This design was run with modified .lib files in place of the original ASAP7 PDK's. Gate delays, capacitances and power were changed (see the excerpt below), so these are not the results of the original ASAP7. The PDK's .lef, .gds and wire RC files are unchanged.

File: src/rtl/mem_arbiter.sv
// Two-port round-robin arbiter feeding a single-port memory: one command per cycle, reads return 2 cycles after grant.
// Define MEMARB_CNT_EN to add saturating per-port grant counters (a_gnt_cnt, b_gnt_cnt).
module mem_arbiter #(
   parameter int DATA_WIDTH = 8,
   parameter int MAX_ADDR   = 16,
   parameter int ADDRSIZE   = $clog2(MAX_ADDR)
) (
   input  logic                  clk,
   input  logic                  rst_n,
   input  logic                  a_req,
   input  logic                  a_we,
   input  logic [ADDRSIZE-1:0]   a_addr,
   input  logic [DATA_WIDTH-1:0] a_wdata,
   output logic                  a_gnt,
   output logic                  a_rvalid,
   output logic [DATA_WIDTH-1:0] a_rdata,
   input  logic                  b_req,
   input  logic                  b_we,
   input  logic [ADDRSIZE-1:0]   b_addr,
   input  logic [DATA_WIDTH-1:0] b_wdata,
   output logic                  b_gnt,
   output logic                  b_rvalid,
   output logic [DATA_WIDTH-1:0] b_rdata,
   output logic                  mem_rd_en,
   output logic                  mem_wr_en,
   output logic [ADDRSIZE-1:0]   mem_rd_addr,
   output logic [ADDRSIZE-1:0]   mem_wr_addr,
   output logic [DATA_WIDTH-1:0] mem_wr_data,
   input  logic [DATA_WIDTH-1:0] mem_rd_data,
`ifdef MEMARB_CNT_EN
   output logic [15:0]           a_gnt_cnt,
   output logic [15:0]           b_gnt_cnt,
`endif
   output logic                  dbg_pri
);

   // Handshake: a request is held with x_req=1 until x_gnt=1 in the same cycle; that cycle transfers the command.
   typedef enum logic {PRI_A = 1'b0, PRI_B = 1'b1} pri_e;

   pri_e                  pri_q, pri_d;
   logic                  rd_en_q, rd_en_d;
   logic                  wr_en_q, wr_en_d;
   logic [ADDRSIZE-1:0]   rd_addr_q, rd_addr_d;
   logic [ADDRSIZE-1:0]   wr_addr_q, wr_addr_d;
   logic [DATA_WIDTH-1:0] wr_data_q, wr_data_d;
   logic                  tag_b_q, tag_b_d;
   logic                  ret_a_q, ret_a_d;
   logic                  ret_b_q, ret_b_d;
   logic                  sel_we;
   logic [ADDRSIZE-1:0]   sel_addr;
   logic [DATA_WIDTH-1:0] sel_wdata;

   // Grants are masked while reset is asserted so no output toggles during reset.
   assign a_gnt = rst_n & a_req & (~b_req | (pri_q == PRI_A));
   assign b_gnt = rst_n & b_req & (~a_req | (pri_q == PRI_B));

   always_comb begin
      pri_d     = pri_q;
      rd_addr_d = rd_addr_q;
      wr_addr_d = wr_addr_q;
      wr_data_d = wr_data_q;
      sel_we    = b_gnt ? b_we    : a_we;
      sel_addr  = b_gnt ? b_addr  : a_addr;
      sel_wdata = b_gnt ? b_wdata : a_wdata;
      if (a_gnt)      pri_d = PRI_B;
      else if (b_gnt) pri_d = PRI_A;
      rd_en_d = (a_gnt | b_gnt) & ~sel_we;
      wr_en_d = (a_gnt | b_gnt) & sel_we;
      if (rd_en_d) rd_addr_d = sel_addr;
      if (wr_en_d) begin
         wr_addr_d = sel_addr;
         wr_data_d = sel_wdata;
      end
      tag_b_d = b_gnt;
      ret_a_d = rd_en_q & ~tag_b_q;
      ret_b_d = rd_en_q & tag_b_q;
   end

   always_ff @(posedge clk or negedge rst_n) begin
      if (!rst_n) begin
         pri_q     <= PRI_A;
         rd_en_q   <= 1'b0;
         wr_en_q   <= 1'b0;
         rd_addr_q <= '0;
         wr_addr_q <= '0;
         wr_data_q <= '0;
         tag_b_q   <= 1'b0;
         ret_a_q   <= 1'b0;
         ret_b_q   <= 1'b0;
      end else begin
         pri_q     <= pri_d;
         rd_en_q   <= rd_en_d;
         wr_en_q   <= wr_en_d;
         rd_addr_q <= rd_addr_d;
         wr_addr_q <= wr_addr_d;
         wr_data_q <= wr_data_d;
         tag_b_q   <= tag_b_d;
         ret_a_q   <= ret_a_d;
         ret_b_q   <= ret_b_d;
      end
   end

   assign mem_rd_en   = rd_en_q;
   assign mem_wr_en   = wr_en_q;
   assign mem_rd_addr = rd_addr_q;
   assign mem_wr_addr = wr_addr_q;
   assign mem_wr_data = wr_data_q;
   assign a_rvalid    = ret_a_q;
   assign b_rvalid    = ret_b_q;
   assign a_rdata     = ret_a_q ? mem_rd_data : '0;
   assign b_rdata     = ret_b_q ? mem_rd_data : '0;
   assign dbg_pri     = pri_q;

`ifdef MEMARB_CNT_EN
   logic [15:0] a_cnt_q, a_cnt_d;
   logic [15:0] b_cnt_q, b_cnt_d;

   always_comb begin
      a_cnt_d = a_cnt_q;
      b_cnt_d = b_cnt_q;
      if (a_gnt && (a_cnt_q != 16'hFFFF)) a_cnt_d = a_cnt_q + 16'd1;
      if (b_gnt && (b_cnt_q != 16'hFFFF)) b_cnt_d = b_cnt_q + 16'd1;
   end

   always_ff @(posedge clk or negedge rst_n) begin
      if (!rst_n) begin
         a_cnt_q <= '0;
         b_cnt_q <= '0;
      end else begin
         a_cnt_q <= a_cnt_d;
         b_cnt_q <= b_cnt_d;
      end
   end

   assign a_gnt_cnt = a_cnt_q;
   assign b_gnt_cnt = b_cnt_q;
`endif

endmodule

File: config.mk
export PLATFORM = asap7
export DESIGN_NAME = mem_arbiter
export DESIGN_NICKNAME = d
export VERILOG_FILES = /design/src/rtl/mem_arbiter.sv
export SDC_FILE = /design/constraint.sdc
export NUM_CORES = 1
export LEC_CHECK = 0
export ABC_AREA = 1
export BUFFER_PORTS_ARGS = -buffer_cell BUFx2_ASAP7_75t_R
export CORE_UTILIZATION = 51
export CORNER = TC
export CTS_CLUSTER_DIAMETER = 40
export CTS_CLUSTER_SIZE = 40
export DETAILED_ROUTE_END_ITERATION = 16
export PLACE_DENSITY = 0.81
export RECOVER_POWER = 100
export REMOVE_ABC_BUFFERS = 1
export SYNTH_ARGS = -nofsm -noshare
export SYNTH_HDL_FRONTEND = slang
export SYNTH_SLANG_ARGS = --single-unit
export TC_NLDM_LIB_FILES = /design/modified/asap7sc7p5t_AO_RVT_TT_nldm_211120.lib /design/modified/asap7sc7p5t_INVBUF_RVT_TT_nldm_220122.lib /design/modified/asap7sc7p5t_OA_RVT_TT_nldm_211120.lib /design/modified/asap7sc7p5t_SIMPLE_RVT_TT_nldm_211120.lib /design/modified/asap7sc7p5t_SEQ_RVT_TT_nldm_220123.lib
File: constraint.sdc
# times in ps, capacitances in fF
create_clock -name clk -period 195 [get_ports clk]
set_input_delay 9.75 -clock clk [delete_from_list [all_inputs] [get_ports clk]]
set_output_delay 9.75 -clock clk [all_outputs]
set_load 1 [all_outputs]
File: asap7_excerpts/config.mk
# Excerpt of asap7/config.mk
# The design's config.mk overrides what is set with ?=.
export DONT_USE_CELLS          = *x1p*_ASAP7* *xp*_ASAP7*
export DONT_USE_CELLS          += SDF* ICG*
export IO_PLACER_H             ?= M4
export IO_PLACER_V             ?= M5
export PLACE_DENSITY ?= 0.60
export MIN_ROUTING_LAYER       ?= M2
export MIN_CLK_ROUTING_LAYER   ?= M4
export MAX_ROUTING_LAYER       ?= M7
File: asap7_excerpts/tech.lef
# Excerpt of asap7/lef/asap7_tech_1x_201209.lef
LAYER M1
  TYPE ROUTING ;
  DIRECTION VERTICAL ;
  PITCH 0.036 ;
  WIDTH 0.018 ;
END M1
LAYER M2
  TYPE ROUTING ;
  DIRECTION HORIZONTAL ;
  WIDTH 0.018 ;
  PITCH 0.045 0.036 ;
END M2
LAYER M3
  TYPE ROUTING ;
  DIRECTION VERTICAL ;
  PITCH 0.036 ;
  WIDTH 0.018 ;
END M3
LAYER M4
  TYPE ROUTING ;
  DIRECTION HORIZONTAL ;
  PITCH 0.048 ;
  WIDTH 0.024 ;
END M4
LAYER M5
  TYPE ROUTING ;
  DIRECTION VERTICAL ;
  PITCH 0.048 ;
  WIDTH 0.024 ;
END M5
LAYER M6
  TYPE ROUTING ;
  DIRECTION HORIZONTAL ;
  PITCH 0.064 ;
  WIDTH 0.032 ;
END M6
LAYER M7
  TYPE ROUTING ;
  DIRECTION VERTICAL ;
  PITCH 0.064 ;
  WIDTH 0.032 ;
  TYPE ROUTING ;
  DIRECTION VERTICAL ;
END M7
# Excerpt of asap7/lef/asap7sc7p5t_28_R_1x_220121a.lef
SITE asap7sc7p5t
  CLASS CORE ;
  SIZE 0.054 BY 0.270 ;
END asap7sc7p5t
File: asap7_excerpts/setRC.tcl
# Excerpt of asap7/setRC.tcl
# Resistance in kohm and capacitance in fF, per um of wire. Final timing uses extracted values instead.
set_layer_rc -layer M2 -resistance 4.62311E-02 -capacitance 1.84542E-01
set_layer_rc -layer M3 -resistance 3.63251E-02 -capacitance 1.53955E-01
set_layer_rc -layer M4 -resistance 2.03083E-02 -capacitance 1.89434E-01
set_layer_rc -layer M5 -resistance 1.93005E-02 -capacitance 1.71593E-01
set_layer_rc -layer M6 -resistance 1.18619E-02 -capacitance 1.76146E-01
set_layer_rc -layer M7 -resistance 1.25311E-02 -capacitance 1.47030E-01
set_wire_rc -signal -resistance 3.23151E-02 -capacitance 1.73323E-01
set_wire_rc -clock -resistance 5.13971E-02 -capacitance 1.44549E-01
File: asap7_excerpts/modified/cells.lib
/* modified .lib (not the original values) */
/* An excerpt, not the whole library; the values are the modified ones that the flow read. It holds,
   for a selection of cell families, the type with the most total area after synthesis. It also
   covers part of the worst setup path after layout. Some of that path's arcs have their delay
   table, with only the index points near the path's slews and loads. Further tables are examples,
   with their first few index points only. Units and nominal conditions, the same in each file, are
   given once. Everything else is left out. */
/* /design/modified/asap7sc7p5t_AO_RVT_TT_nldm_211120.lib (modified) */
library (asap7sc7p5t_AO_RVT_TT_nldm_211120) {
  delay_model : table_lookup;
  capacitive_load_unit (1,ff);
  leakage_power_unit : "1pW";
  time_unit : "1ps";
  voltage_unit : "1V";
  nom_voltage : 0.7;
  lu_table_template (delay_template_7x7_x1) {
    variable_1 : input_net_transition;
    variable_2 : total_output_net_capacitance;
  }
  power_lut_template (power_template_7x7_x1) {
    variable_1 : input_transition_time;
    variable_2 : total_output_net_capacitance;
  }
  cell (AOI21x1_ASAP7_75t_R) {
    area : 0.11664;
    leakage_power () {
      value : 66.0187;
    }
    pin (Y) {
      direction : output;
      function : "(!A1 * !B) + (!A2 * !B)";
      max_capacitance : 23.04;
      timing () {
        related_pin : "A1";
        timing_sense : negative_unate;
        timing_type : combinational;
        cell_rise (delay_template_7x7_x1) {
          index_1 ("5, 10, 20");
          index_2 ("0.36, 0.72, 1.44");
          values ( \
            "6.41471, 7.61434, 9.91942", \
            "7.39385, 8.58211, 10.901", \
            "8.85479, 10.2852, 12.8621" \
          );
        }
      }
      internal_power () {
        related_pin : "B";
        when : "(!A1 * !A2)";
        rise_power (power_template_7x7_x1) {
          index_1 ("5, 10, 20");
          index_2 ("0.36, 0.72");
          values ( \
            "0.350047, 0.355494", \
            "0.342119, 0.348893", \
            "0.341757, 0.341673" \
          );
        }
      }
    }
    pin (A1) {
      direction : input;
      capacitance : 1.02352;
      rise_capacitance : 1.01092;
      fall_capacitance : 1.02352;
    }
    pin (A2) {
      direction : input;
      capacitance : 0.886226;
      rise_capacitance : 0.886226;
      fall_capacitance : 0.885468;
    }
    pin (B) {
      direction : input;
      capacitance : 1.04362;
      rise_capacitance : 1.04362;
      fall_capacitance : 1.04181;
    }
  }
}
/* /design/modified/asap7sc7p5t_INVBUF_RVT_TT_nldm_220122.lib (modified) */
library (asap7sc7p5t_INVBUF_RVT_TT_nldm_211120) {
  lu_table_template (delay_template_7x7_x1) {
    variable_1 : input_net_transition;
    variable_2 : total_output_net_capacitance;
  }
  cell (BUFx2_ASAP7_75t_R) {
    area : 0.0729;
    pin (Y) {
      direction : output;
      function : "A";
      max_capacitance : 92.16;
      timing () {
        related_pin : "A";
        timing_sense : positive_unate;
        timing_type : combinational;
        cell_rise (delay_template_7x7_x1) {
          index_1 ("5, 10, 20, 40, 80, 160");
          index_2 ("1.44, 2.88, 5.76, 11.52, 23.04");
          values ( \
            "11.3118, 13.5265, 17.5174, 25.1578, 40.2421", \
            "12.4992, 14.6674, 18.7314, 26.3263, 41.394", \
            "14.6571, 16.8399, 20.8132, 28.4063, 43.5052", \
            "18.2352, 20.4864, 24.5011, 32.1268, 47.1868", \
            "23.0838, 25.4021, 29.4459, 37.1125, 52.2082", \
            "29.469, 31.9901, 36.1001, 43.7849, 58.8966" \
          );
        }
      }
    }
    pin (A) {
      direction : input;
      capacitance : 0.512908;
      rise_capacitance : 0.512908;
      fall_capacitance : 0.512861;
    }
  }
  cell (BUFx6f_ASAP7_75t_R) {
    area : 0.1458;
    leakage_power () {
      value : 221.007;
    }
    pin (Y) {
      direction : output;
      function : "A";
      max_capacitance : 184.32;
    }
    pin (A) {
      direction : input;
      capacitance : 1.15476;
      rise_capacitance : 1.15362;
      fall_capacitance : 1.15476;
    }
  }
  cell (INVx1_ASAP7_75t_R) {
    area : 0.04374;
    leakage_power () {
      value : 52.6936;
    }
    pin (Y) {
      direction : output;
      function : "!A";
      max_capacitance : 46.08;
    }
    pin (A) {
      direction : input;
      capacitance : 0.619928;
      rise_capacitance : 0.619928;
      fall_capacitance : 0.619647;
    }
  }
  cell (INVx3_ASAP7_75t_R) {
    area : 0.0729;
    pin (Y) {
      direction : output;
      function : "!A";
      max_capacitance : 92.16;
      timing () {
        related_pin : "A";
        timing_sense : negative_unate;
        timing_type : combinational;
        cell_fall (delay_template_7x7_x1) {
          index_1 ("10, 20, 40");
          index_2 ("1.44, 2.88, 5.76");
          values ( \
            "4.75866, 6.17577, 8.49786", \
            "6.20569, 8.13097, 11.078", \
            "8.06718, 10.7464, 14.7927" \
          );
        }
      }
    }
    pin (A) {
      direction : input;
      capacitance : 1.76686;
      rise_capacitance : 1.76574;
      fall_capacitance : 1.76686;
    }
  }
}
/* /design/modified/asap7sc7p5t_OA_RVT_TT_nldm_211120.lib (modified) */
library (asap7sc7p5t_OA_RVT_TT_nldm_211120) {
  lu_table_template (delay_template_7x7_x1) {
    variable_1 : input_net_transition;
    variable_2 : total_output_net_capacitance;
  }
  cell (OA211x2_ASAP7_75t_R) {
    area : 0.11664;
    leakage_power () {
      value : 79.223;
    }
    pin (Y) {
      direction : output;
      function : "(A1 * B * C) + (A2 * B * C)";
      max_capacitance : 92.16;
      timing () {
        related_pin : "A1";
        timing_sense : positive_unate;
        timing_type : combinational;
        cell_rise (delay_template_7x7_x1) {
          index_1 ("5, 10");
          index_2 ("1.44, 2.88");
          values ( \
            "21.6208, 25.0617", \
            "22.7789, 26.224" \
          );
        }
      }
    }
    pin (A1) {
      direction : input;
      capacitance : 0.595472;
      rise_capacitance : 0.58941;
      fall_capacitance : 0.595472;
    }
    pin (A2) {
      direction : input;
      capacitance : 0.630628;
      rise_capacitance : 0.630314;
      fall_capacitance : 0.630628;
    }
    pin (B) {
      direction : input;
      capacitance : 0.480451;
      rise_capacitance : 0.480451;
      fall_capacitance : 0.47281;
    }
    pin (C) {
      direction : input;
      capacitance : 0.493434;
      rise_capacitance : 0.493434;
      fall_capacitance : 0.482944;
    }
  }
}
/* /design/modified/asap7sc7p5t_SIMPLE_RVT_TT_nldm_211120.lib (modified) */
library (asap7sc7p5t_SIMPLE_RVT_TT_nldm_211120) {
  lu_table_template (delay_template_7x7_x1) {
    variable_1 : input_net_transition;
    variable_2 : total_output_net_capacitance;
  }
  power_lut_template (power_template_7x7_x1) {
    variable_1 : input_transition_time;
    variable_2 : total_output_net_capacitance;
  }
  cell (AND2x2_ASAP7_75t_R) {
    area : 0.08748;
    leakage_power () {
      value : 82.3823;
    }
    pin (Y) {
      direction : output;
      function : "(A * B)";
      max_capacitance : 92.16;
      timing () {
        related_pin : "A";
        timing_sense : positive_unate;
        timing_type : combinational;
        cell_rise (delay_template_7x7_x1) {
          index_1 ("5, 10, 20");
          index_2 ("1.44, 2.88, 5.76");
          values ( \
            "18.2481, 21.613, 27.4593", \
            "19.3856, 22.7404, 28.6091", \
            "21.5535, 24.9025, 30.7563" \
          );
        }
      }
    }
    pin (A) {
      direction : input;
      capacitance : 0.468826;
      rise_capacitance : 0.468826;
      fall_capacitance : 0.456;
    }
    pin (B) {
      direction : input;
      capacitance : 0.510532;
      rise_capacitance : 0.510244;
      fall_capacitance : 0.510532;
    }
  }
  cell (NAND2x2_ASAP7_75t_R) {
    area : 0.1458;
    leakage_power () {
      value : 184.296;
    }
    pin (Y) {
      direction : output;
      function : "(!A) + (!B)";
      max_capacitance : 92.16;
      timing () {
        related_pin : "A";
        timing_sense : negative_unate;
        timing_type : combinational;
        cell_rise (delay_template_7x7_x1) {
          index_1 ("5, 10");
          index_2 ("1.44, 2.88, 5.76");
          values ( \
            "9.99876, 12.9438, 18.4877", \
            "11.6415, 14.5463, 20.2633" \
          );
        }
      }
    }
    pin (A) {
      direction : input;
      capacitance : 1.53764;
      rise_capacitance : 1.53764;
      fall_capacitance : 1.47803;
    }
    pin (B) {
      direction : input;
      capacitance : 1.63162;
      rise_capacitance : 1.63051;
      fall_capacitance : 1.63162;
    }
  }
  cell (NOR2x1_ASAP7_75t_R) {
    area : 0.08748;
    leakage_power () {
      value : 59.0852;
    }
    pin (Y) {
      direction : output;
      function : "(!A * !B)";
      max_capacitance : 46.08;
      timing () {
        related_pin : "A";
        timing_sense : negative_unate;
        timing_type : combinational;
        cell_rise (delay_template_7x7_x1) {
          index_1 ("5, 10, 20");
          index_2 ("0.72, 1.44, 2.88, 5.76, 11.52");
          values ( \
            "5.88756, 7.66735, 11.1736, 18.1345, 32.0234", \
            "6.84139, 8.63524, 12.1597, 19.1335, 33.0279", \
            "8.3558, 10.3519, 13.8953, 20.8866, 34.8082" \
          );
        }
      }
      internal_power () {
        related_pin : "B";
        rise_power (power_template_7x7_x1) {
          index_1 ("5, 10, 20");
          index_2 ("0.72, 1.44");
          values ( \
            "0.2258, 0.230225", \
            "0.218641, 0.225451", \
            "0.213726, 0.217355" \
          );
        }
      }
    }
    pin (A) {
      direction : input;
      capacitance : 0.901224;
      rise_capacitance : 0.867369;
      fall_capacitance : 0.901224;
    }
    pin (B) {
      direction : input;
      capacitance : 0.915462;
      rise_capacitance : 0.915462;
      fall_capacitance : 0.913239;
    }
  }
  cell (NOR2x2_ASAP7_75t_R) {
    area : 0.1458;
    pin (Y) {
      direction : output;
      function : "(!A * !B)";
      max_capacitance : 92.16;
      timing () {
        related_pin : "B";
        timing_sense : negative_unate;
        timing_type : combinational;
        cell_rise (delay_template_7x7_x1) {
          index_1 ("10, 20");
          index_2 ("1.44, 2.88");
          values ( \
            "6.1324, 7.98151", \
            "7.70548, 9.9262" \
          );
        }
      }
    }
    pin (A) {
      direction : input;
      capacitance : 1.73771;
      rise_capacitance : 1.67638;
      fall_capacitance : 1.73771;
    }
    pin (B) {
      direction : input;
      capacitance : 1.84575;
      rise_capacitance : 1.84575;
      fall_capacitance : 1.83917;
    }
  }
  cell (NOR3x1_ASAP7_75t_R) {
    area : 0.16038;
    pin (Y) {
      direction : output;
      function : "(!A * !B * !C)";
      max_capacitance : 46.08;
      timing () {
        related_pin : "A";
        timing_sense : negative_unate;
        timing_type : combinational;
        cell_fall (delay_template_7x7_x1) {
          index_1 ("10, 20, 40");
          index_2 ("0.72, 1.44");
          values ( \
            "6.3514, 7.89192", \
            "8.10433, 9.99087", \
            "10.552, 13.0464" \
          );
        }
      }
    }
    pin (A) {
      direction : input;
      capacitance : 1.18426;
      rise_capacitance : 1.18426;
      fall_capacitance : 1.18148;
    }
    pin (B) {
      direction : input;
      capacitance : 1.15039;
      rise_capacitance : 1.10427;
      fall_capacitance : 1.15039;
    }
    pin (C) {
      direction : input;
      capacitance : 1.11168;
      rise_capacitance : 1.06069;
      fall_capacitance : 1.11168;
    }
  }
  cell (NOR3x2_ASAP7_75t_R) {
    area : 0.2916;
    pin (Y) {
      direction : output;
      function : "(!A * !B * !C)";
      max_capacitance : 92.16;
      timing () {
        related_pin : "B";
        timing_sense : negative_unate;
        timing_type : combinational;
        cell_fall (delay_template_7x7_x1) {
          index_1 ("5, 10");
          index_2 ("1.44, 2.88, 5.76");
          values ( \
            "6.62991, 8.19448, 11.2115", \
            "7.63505, 9.2176, 12.2325" \
          );
        }
      }
    }
    pin (A) {
      direction : input;
      capacitance : 2.39657;
      rise_capacitance : 2.39657;
      fall_capacitance : 2.38951;
    }
    pin (B) {
      direction : input;
      capacitance : 2.34373;
      rise_capacitance : 2.252;
      fall_capacitance : 2.34373;
    }
    pin (C) {
      direction : input;
      capacitance : 2.16205;
      rise_capacitance : 2.06027;
      fall_capacitance : 2.16205;
    }
  }
  cell (TIEHIx1_ASAP7_75t_R) {
    area : 0.04374;
    leakage_power () {
      value : 0.78915;
    }
    pin (H) {
      direction : output;
      function : "1";
    }
  }
}
/* /design/modified/asap7sc7p5t_SEQ_RVT_TT_nldm_220123.lib (modified) */
library (asap7sc7p5t_SEQ_RVT_TT_nldm_220123) {
  lu_table_template (delay_template_7x7) {
    variable_1 : input_net_transition;
    variable_2 : total_output_net_capacitance;
  }
  power_lut_template (passive_power_template_7x1) {
    variable_1 : input_transition_time;
  }
  cell (DFFASRHQNx1_ASAP7_75t_R) {
    area : 0.37908;
    leakage_power () {
      value : 274.127;
    }
    pin (QN) {
      direction : output;
      function : "IQN";
      max_capacitance : 46.08;
      timing () {
        related_pin : "CLK";
        timing_sense : non_unate;
        timing_type : rising_edge;
        cell_rise (delay_template_7x7) {
          index_1 ("20, 40");
          index_2 ("2.88, 5.76");
          values ( \
            "44.8601, 53.8861", \
            "48.4275, 57.4561" \
          );
        }
      }
    }
    pin (CLK) {
      direction : input;
      capacitance : 0.569366;
      rise_capacitance : 0.569366;
      fall_capacitance : 0.567148;
      internal_power () {
        when : "(!D * !RESETN * !SETN * !QN)";
        rise_power (passive_power_template_7x1) {
          index_1 ("5, 10, 20");
          values ( \
            "0.221622, 0.21921, 0.215159" \
          );
        }
      }
    }
    pin (D) {
      direction : input;
      capacitance : 0.690865;
      rise_capacitance : 0.690865;
      fall_capacitance : 0.687269;
    }
    pin (RESETN) {
      direction : input;
      capacitance : 0.909942;
      rise_capacitance : 0.909942;
      fall_capacitance : 0.906909;
    }
    pin (SETN) {
      direction : input;
      capacitance : 1.32772;
      rise_capacitance : 1.32501;
      fall_capacitance : 1.32772;
    }
    ff (IQN,IQNN) {
      clear : "!SETN";
      clocked_on : "CLK";
      next_state : "!D";
      preset : "!RESETN";
    }
  }
}
(results with the modified .lib)
* After elaboration in Yosys (flattened, before gate mapping)
Cells that the tools add are included.
** Word-level totals
- Input port bits :: 38
- Output and inout bits :: 39
- Bits in registers :: 22
- Word-level logic and storage cells :: 33
** Cells by class
- Mux-type cells :: 7
- Reduce and logical (&&, ||, !) cells :: 1
- Bitwise operators :: 16
** Operators by type and width (number)
- $mux 8 :: 3
- $and 1x1->1 :: 8
- $not 1->1 :: 5
- $mux 4 :: 1
- $mux 1 :: 3
- $or 1x1->1 :: 3
- $reduce_bool 2->1 :: 1

* Longest topological paths before layout
- Depth after elaboration :: 6
- Mapped depth :: 7

* Worst setup path after synthesis
OpenSTA, ideal clock, no wires.
- Kind :: register to register
- From :: register pri_q (netlist: dbg_pri)
- To :: register wr_addr_q[2] (netlist: mem_wr_addr[2])
- Arrival time :: 138.9 ps
- Period minus slack after synthesis :: 150.6 ps
- Slack :: 44.4 ps
- Data required time :: 183.3 ps
- Stages on the path, launching flop included :: 7
- Cell sequence :: DFFASRHQNx1 -> NAND2x2 -> AOI21x1 -> NOR2x2 -> BUFx12f -> NOR3x2 -> NOR2x2
** Between the ends
- Cells in the longest elaborated chain, start to end :: 5
** RTL lines
- from (decl) :: RTL line 40 : pri_e pri_q, pri_d;
- from (signal assigned) :: RTL line 91 : pri_q <= pri_d;
- $not 1->1 :: RTL line 54 : assign a_gnt = rst_n & a_req & (~b_req | (pri_q == PRI_A));
- $or 1x1->1 :: RTL line 54
- $and 1x1->1 :: RTL line 54
- $or 1x1->1 :: RTL line 68 : wr_en_d = (a_gnt | b_gnt) & sel_we;
- $and 1x1->1 :: RTL line 68
- to (signal assigned) :: RTL line 95 : wr_addr_q <= wr_addr_d;
- to (decl) :: RTL line 44 : logic [ADDRSIZE-1:0] wr_addr_q, wr_addr_d;
Parallel ways exist; a longest one is shown, timed or not.
A chain may end at the register's enable or synchronous reset.

* Worst setup path after layout
- From :: register pri_q (netlist: dbg_pri)
- To :: register wr_data_q[0] (netlist: mem_wr_data[0])
** Between the ends
- Cells in the longest elaborated chain, start to end :: 5
** RTL lines
- $not 1->1 :: RTL line 54
- $or 1x1->1 :: RTL line 54
- $and 1x1->1 :: RTL line 54
- $or 1x1->1 :: RTL line 68
- $and 1x1->1 :: RTL line 68
- to (signal assigned) :: RTL line 96 : wr_data_q <= wr_data_d;
- to (decl) :: RTL line 45 : logic [DATA_WIDTH-1:0] wr_data_q, wr_data_d;
Parallel ways exist; a longest one is shown, timed or not.

* Use of the excerpt's cells after synthesis
** Instances and area
- DFFASRHQNx1 :: number 22, total area 8.340 um2
- NOR2x1 :: number 41, total area 3.587 um2
- AOI21x1 :: number 30, total area 3.499 um2
- NOR3x1 :: number 21, total area 3.368 um2
- NOR3x2 :: number 9, total area 2.624 um2
- NOR2x2 :: number 13, total area 1.895 um2
- INVx1 :: number 31, total area 1.356 um2
- BUFx6f :: number 3, total area 0.437 um2
- NAND2x2 :: number 2, total area 0.292 um2
- BUFx2 :: number 2, total area 0.146 um2
- OA211x2 :: number 1, total area 0.117 um2
- AND2x2 :: number 1, total area 0.087 um2
- INVx3 :: number 1, total area 0.073 um2
- TIEHIx1 :: number 1, total area 0.044 um2
- types not in the excerpt (6) :: number 11, total area 1.152 um2
- all cells :: number 189, total area 27.017 um2

* Slew, load and delay along the final worst setup path
With extracted wires. A load is pins plus wire; the timer also models wire resistance, so a delay can differ from the table's value at that load.
** Start of the path
- Kind :: register to register
- Clock arrival at the launching flip-flop :: 34.1 ps
** Arc by arc
- DFFASRHQNx1 :: timing arc CLK -> QN, edges rise -> rise, input wire delay 0.0 ps, slew at the input 33.1 ps, load 5.36 fF, cell delay 54.7 ps
- INVx3 :: timing arc A -> Y, edges rise -> fall, input wire delay 0.5 ps, slew at the input 39.8 ps, load 1.77 fF, cell delay 8.5 ps
- NOR2x1 :: timing arc A -> Y, edges fall -> rise, input wire delay 0.3 ps, slew at the input 9.7 ps, load 10.23 fF, cell delay 29.1 ps
- BUFx2 :: timing arc A -> Y, edges rise -> rise, input wire delay 1.5 ps, slew at the input 60.2 ps, load 11.07 fF, cell delay 33.4 ps
- NOR3x1 :: timing arc A -> Y, edges rise -> fall, input wire delay 1.9 ps, slew at the input 37.1 ps, load 0.93 fF, cell delay 10.9 ps
- NOR2x1 :: timing arc A -> Y, edges fall -> rise, input wire delay 0.0 ps, slew at the input 10.4 ps, load 0.76 fF, cell delay 7.0 ps
- BUFx2 :: timing arc A -> Y, edges rise -> rise, input wire delay 0.1 ps, slew at the input 7.5 ps, load 2.43 fF, cell delay 13.3 ps
- NOR3x2 :: timing arc B -> Y, edges rise -> fall, input wire delay 0.2 ps, slew at the input 10.0 ps, load 2.10 fF, cell delay 8.3 ps
- NOR2x2 :: timing arc B -> Y, edges fall -> rise, input wire delay 0.3 ps, slew at the input 17.0 ps, load 0.72 fF, cell delay 6.2 ps
** At the end point
- Arrival time :: 210.3 ps
- Data required time :: 221.6 ps
- Slack :: 11.3 ps

(results with the modified .lib)
==> flow_metrics.env <==
export IMPL_status="complete, no violations"
export IMPL_pre_cts_ws_ps=23.7
export IMPL_pin_count=77
export IMPL_netlist_area_um2=27.0
export IMPL_grt_first_pass_wirelength_um=934
export IMPL_first_iter_violations=39
export IMPL_cts_max_path_buffers=2
export IMPL_num_nets_final=346
export IMPL_max_freq_mhz=5450
export IMPL_grt_start_max_net_pins=21
export IMPL_start_util_pct=53.2
export IMPL_drt_wl_total_um=558
export IMPL_yosys_warnings=1
export IMPL_power_leakage_nw=16.2
export IMPL_synth_seq_area_share_pct=30.9
export IMPL_asyncSetResetFlopFracSynth_pct=100
export IMPL_critical_path_required_ps=222
export IMPL_p_per_area_nw_per_um2=12600
export IMPL_worst_setup_path_startpoint="dbg_pri$_DFFE_PN0P_"
export IMPL_post_route_min_period_ps=184
export IMPL_totalNegativeSetupSlack_ps=0
export IMPL_detailroute_via_count=2018
export IMPL_post_route_drc_count=0
export IMPL_synth_top_flop_cell="DFFASRHQNx1_ASAP7_75t_R"
export IMPL_cell_types_with_the_largest_area_share_after_synthesis="DFFASRHQNx1_ASAP7_75t_R 31%, NOR2x1_ASAP7_75t_R 13%, AOI21x1_ASAP7_75t_R 13%, NOR3x1_ASAP7_75t_R 12%, NOR3x2_ASAP7_75t_R 9.7%"
export IMPL_die_area_um2=86.1
export IMPL_timing_hold_violations_final=0
export IMPL_h_tree_depth=1
export IMPL_post_synth_top_area_cell="DFFASRHQNx1_ASAP7_75t_R"
export IMPL_overall_power_after_layout_uw=453
export IMPL_area_growth_pct=33.5
export IMPL_final_util_pct=71.0
export IMPL_grt_overflow_total=0
export IMPL_post_cts_resized_instances=0
export IMPL_final_layout_size_suffix_gt1_share_pct=44.0
export IMPL_floorplan_core_area_um2=50.8
export IMPL_drtPass1Iterations=2
export IMPL_detail_route_antenna_nets=0
export IMPL_netlist_cell_type_count=20
export IMPL_dp_cells=335
export IMPL_hold_path_class="input pin to flip-flop"
export IMPL_insertion_delay_ps=34
export IMPL_cts_sinks=22
export IMPL_numCtsBuffers=3
export IMPL_cell_count_final_fillers_out=359
export IMPL_ys_seq_elements=22
export IMPL_clock_tree_root_driver_cell="BUFx2_ASAP7_75t_R"
export IMPL_rsz0062_at_grt="false"
export IMPL_critPathMaxFanout=8
export IMPL_cp_end_kind="flip-flop"
export IMPL_final_critical_path_setup_slack_ps=11.3
export IMPL_critPathLaunchType="flip-flop"
export IMPL_fin_worst_skew_ps=4.64
export IMPL_post_synth_most_frequent_cells="41 x NOR2x1_ASAP7_75t_R, 31 x INVx1_ASAP7_75t_R, 30 x AOI21x1_ASAP7_75t_R, 22 x DFFASRHQNx1_ASAP7_75t_R, 21 x NOR3x1_ASAP7_75t_R"
export IMPL_tightestPinTransition_ps=71.7
export IMPL_detailedPlacementHpwl_um=450
export IMPL_setup_violations=0
export IMPL_n_fill_cell=270
export IMPL_yosys_cell_count_top_type="NOR2x1_ASAP7_75t_R"
export IMPL_critical_path_class="flip-flop to flip-flop"
export IMPL_max_slew_margin_pct=77.6
export IMPL_yosys_area_top_type_share_pct=30.9
export IMPL_grt_pass1_vias=2054
export IMPL_routed_wire_length_per_instance_um=1.55
export IMPL_synth_cells=189
export IMPL_vdd_drop_max_v=0.00513
export IMPL_antenna_cells_inserted=0
export IMPL_fp_row_count=26
export IMPL_slew_viol_final=0
export IMPL_die_width_um=9.28
export IMPL_routabilityCongestion=0.523
export IMPL_hold_path_startpoint="b_addr[0]"
export IMPL_numPortBuffers=76
export IMPL_critPathArrivalTime_ps=210
export IMPL_syn_mean_instance_area_um2=0.143
export IMPL_critical_path_reg2reg_startpoint="dbg_pri$_DFFE_PN0P_"
export IMPL_cts_reportedPaths_clkPinSlew_ps=33
export IMPL_vias_per_instance=5.62
export IMPL_maxCapViolations=0
export IMPL_global_route_usage_total_pct=8.44
export IMPL_tritoncts="done"
export IMPL_chipHeight_um=9.28
export IMPL_post_route_period_util_pct=94.2
## critical path: stages, from the launching register on
cell and delay (ps):
DFFASRHQNx1_ASAP7_75t_R 55, INVx3_ASAP7_75t_R 9, NOR2x1_ASAP7_75t_R 29, BUFx2_ASAP7_75t_R 33, NOR3x1_ASAP7_75t_R 11, NOR2x1_ASAP7_75t_R 7, BUFx2_ASAP7_75t_R 13, NOR3x2_ASAP7_75t_R 8
NOR2x2_ASAP7_75t_R 6
## what timing repair did
| action | CTS | global route |
|---|---|---|
| setup buffers | 0 | 0 |
| endpoints found under the hold margin | 27 | 1 |
| hold buffers | 19 | 1 |
## sequential cells by signal (all words and copies together), names as in the netlist
name and count:
mem_wr_data 8, tag_b_q 1, mem_rd_en 1, mem_rd_addr 4, a_rvalid 1, mem_wr_addr 4
b_rvalid 1, dbg_pri 1, mem_wr_en 1
## area by class of cell
type	instances	area, um2	area share (%)
multi-input cells	119	15.1	41.9
flip-flops and latches	22	8.34	23.1
repair buffers	104	7.79	21.6
inverters	36	1.71	4.73
well taps	52	1.52	4.20
tie cells	22	0.962	2.67
clock buffers	4	0.656	1.82
## power by group
part / internal [mW] / switching, mW
combinational: 0.0882 / 0.112
sequential: 0.119 / 0.0100
clock: 0.0736 / 0.0505
total: 0.280 / 0.173
## routing by layer
metal | vias up | wire length [um] | global-route usage [%]
M7 | - | 0 | 0
M6 | 0 | 0 | 0
M5 | 0 | 45 | 4.78
M4 | 51 | 53 | 2.50
M3 | 132 | 270 | 16.4
M2 | 1046 | 188 | 17.7
M1 | 789 | - | -
## final timing paths
path / to / slack, ps / cells past startpoint
min: mem_rd_addr[0]$_DFFE_PN0P_ / 1 / 5
max reg2reg: mem_wr_data[0]$_DFFE_PN0P_ / 11 / 8
min in group asynchronous: dbg_pri$_DFFE_PN0P_ / 5 / 4
min reg2reg: b_rvalid$_DFF_PN0_ / 32 / 1
max in group asynchronous: tag_b_q$_DFF_PN0_ / 149 / 4
max: mem_wr_data[0]$_DFFE_PN0P_ / 11 / 8
## cell families (layout without fill, tap and decap cells)
| family | count (synthesis) | count (layout) | synth area share [%] |
|---|---|---|---|
| and+or+nand+nor | 87 | 87 | 43.9 |
| buffers and inverters | 47 | 144 | 11.4 |
| AOI/OAI and AO/OA | 32 | 32 | 13.7 |
| DFF | 22 | 22 | 30.9 |
| other | 1 | 22 | 0.162 |
## placed cells by master, fill, tap and decap left out, types with 4 or more instances in the layout
cell | Yosys | final
BUFx2_ASAP7_75t_R | 2 | 101
NOR2x1_ASAP7_75t_R | 41 | 42
BUFx3_ASAP7_75t_R | 2 | 4
DFFASRHQNx1_ASAP7_75t_R | 22 | 22
NOR2x2_ASAP7_75t_R | 13 | 12
NOR3x2_ASAP7_75t_R | 9 | 6
INVx1_ASAP7_75t_R | 31 | 31
AOI21x1_ASAP7_75t_R | 30 | 30
NOR3x1_ASAP7_75t_R | 21 | 24
TIEHIx1_ASAP7_75t_R | 1 | 22
## metrics by stage
| stage | instance area (um2) | hold slack (ps) |
|---|---|---|
| global route | 36.1 | 0.584 |
| CTS | 36.5 | 0.488 |
| detailed placement | 34.4 | 11.4 |
| floorplan | 26.6 | -3.79 |
| global placement | 34.4 | 11.7 |
| finish | 36.1 | 1.33 |
(Power assumes the default switching activity.)
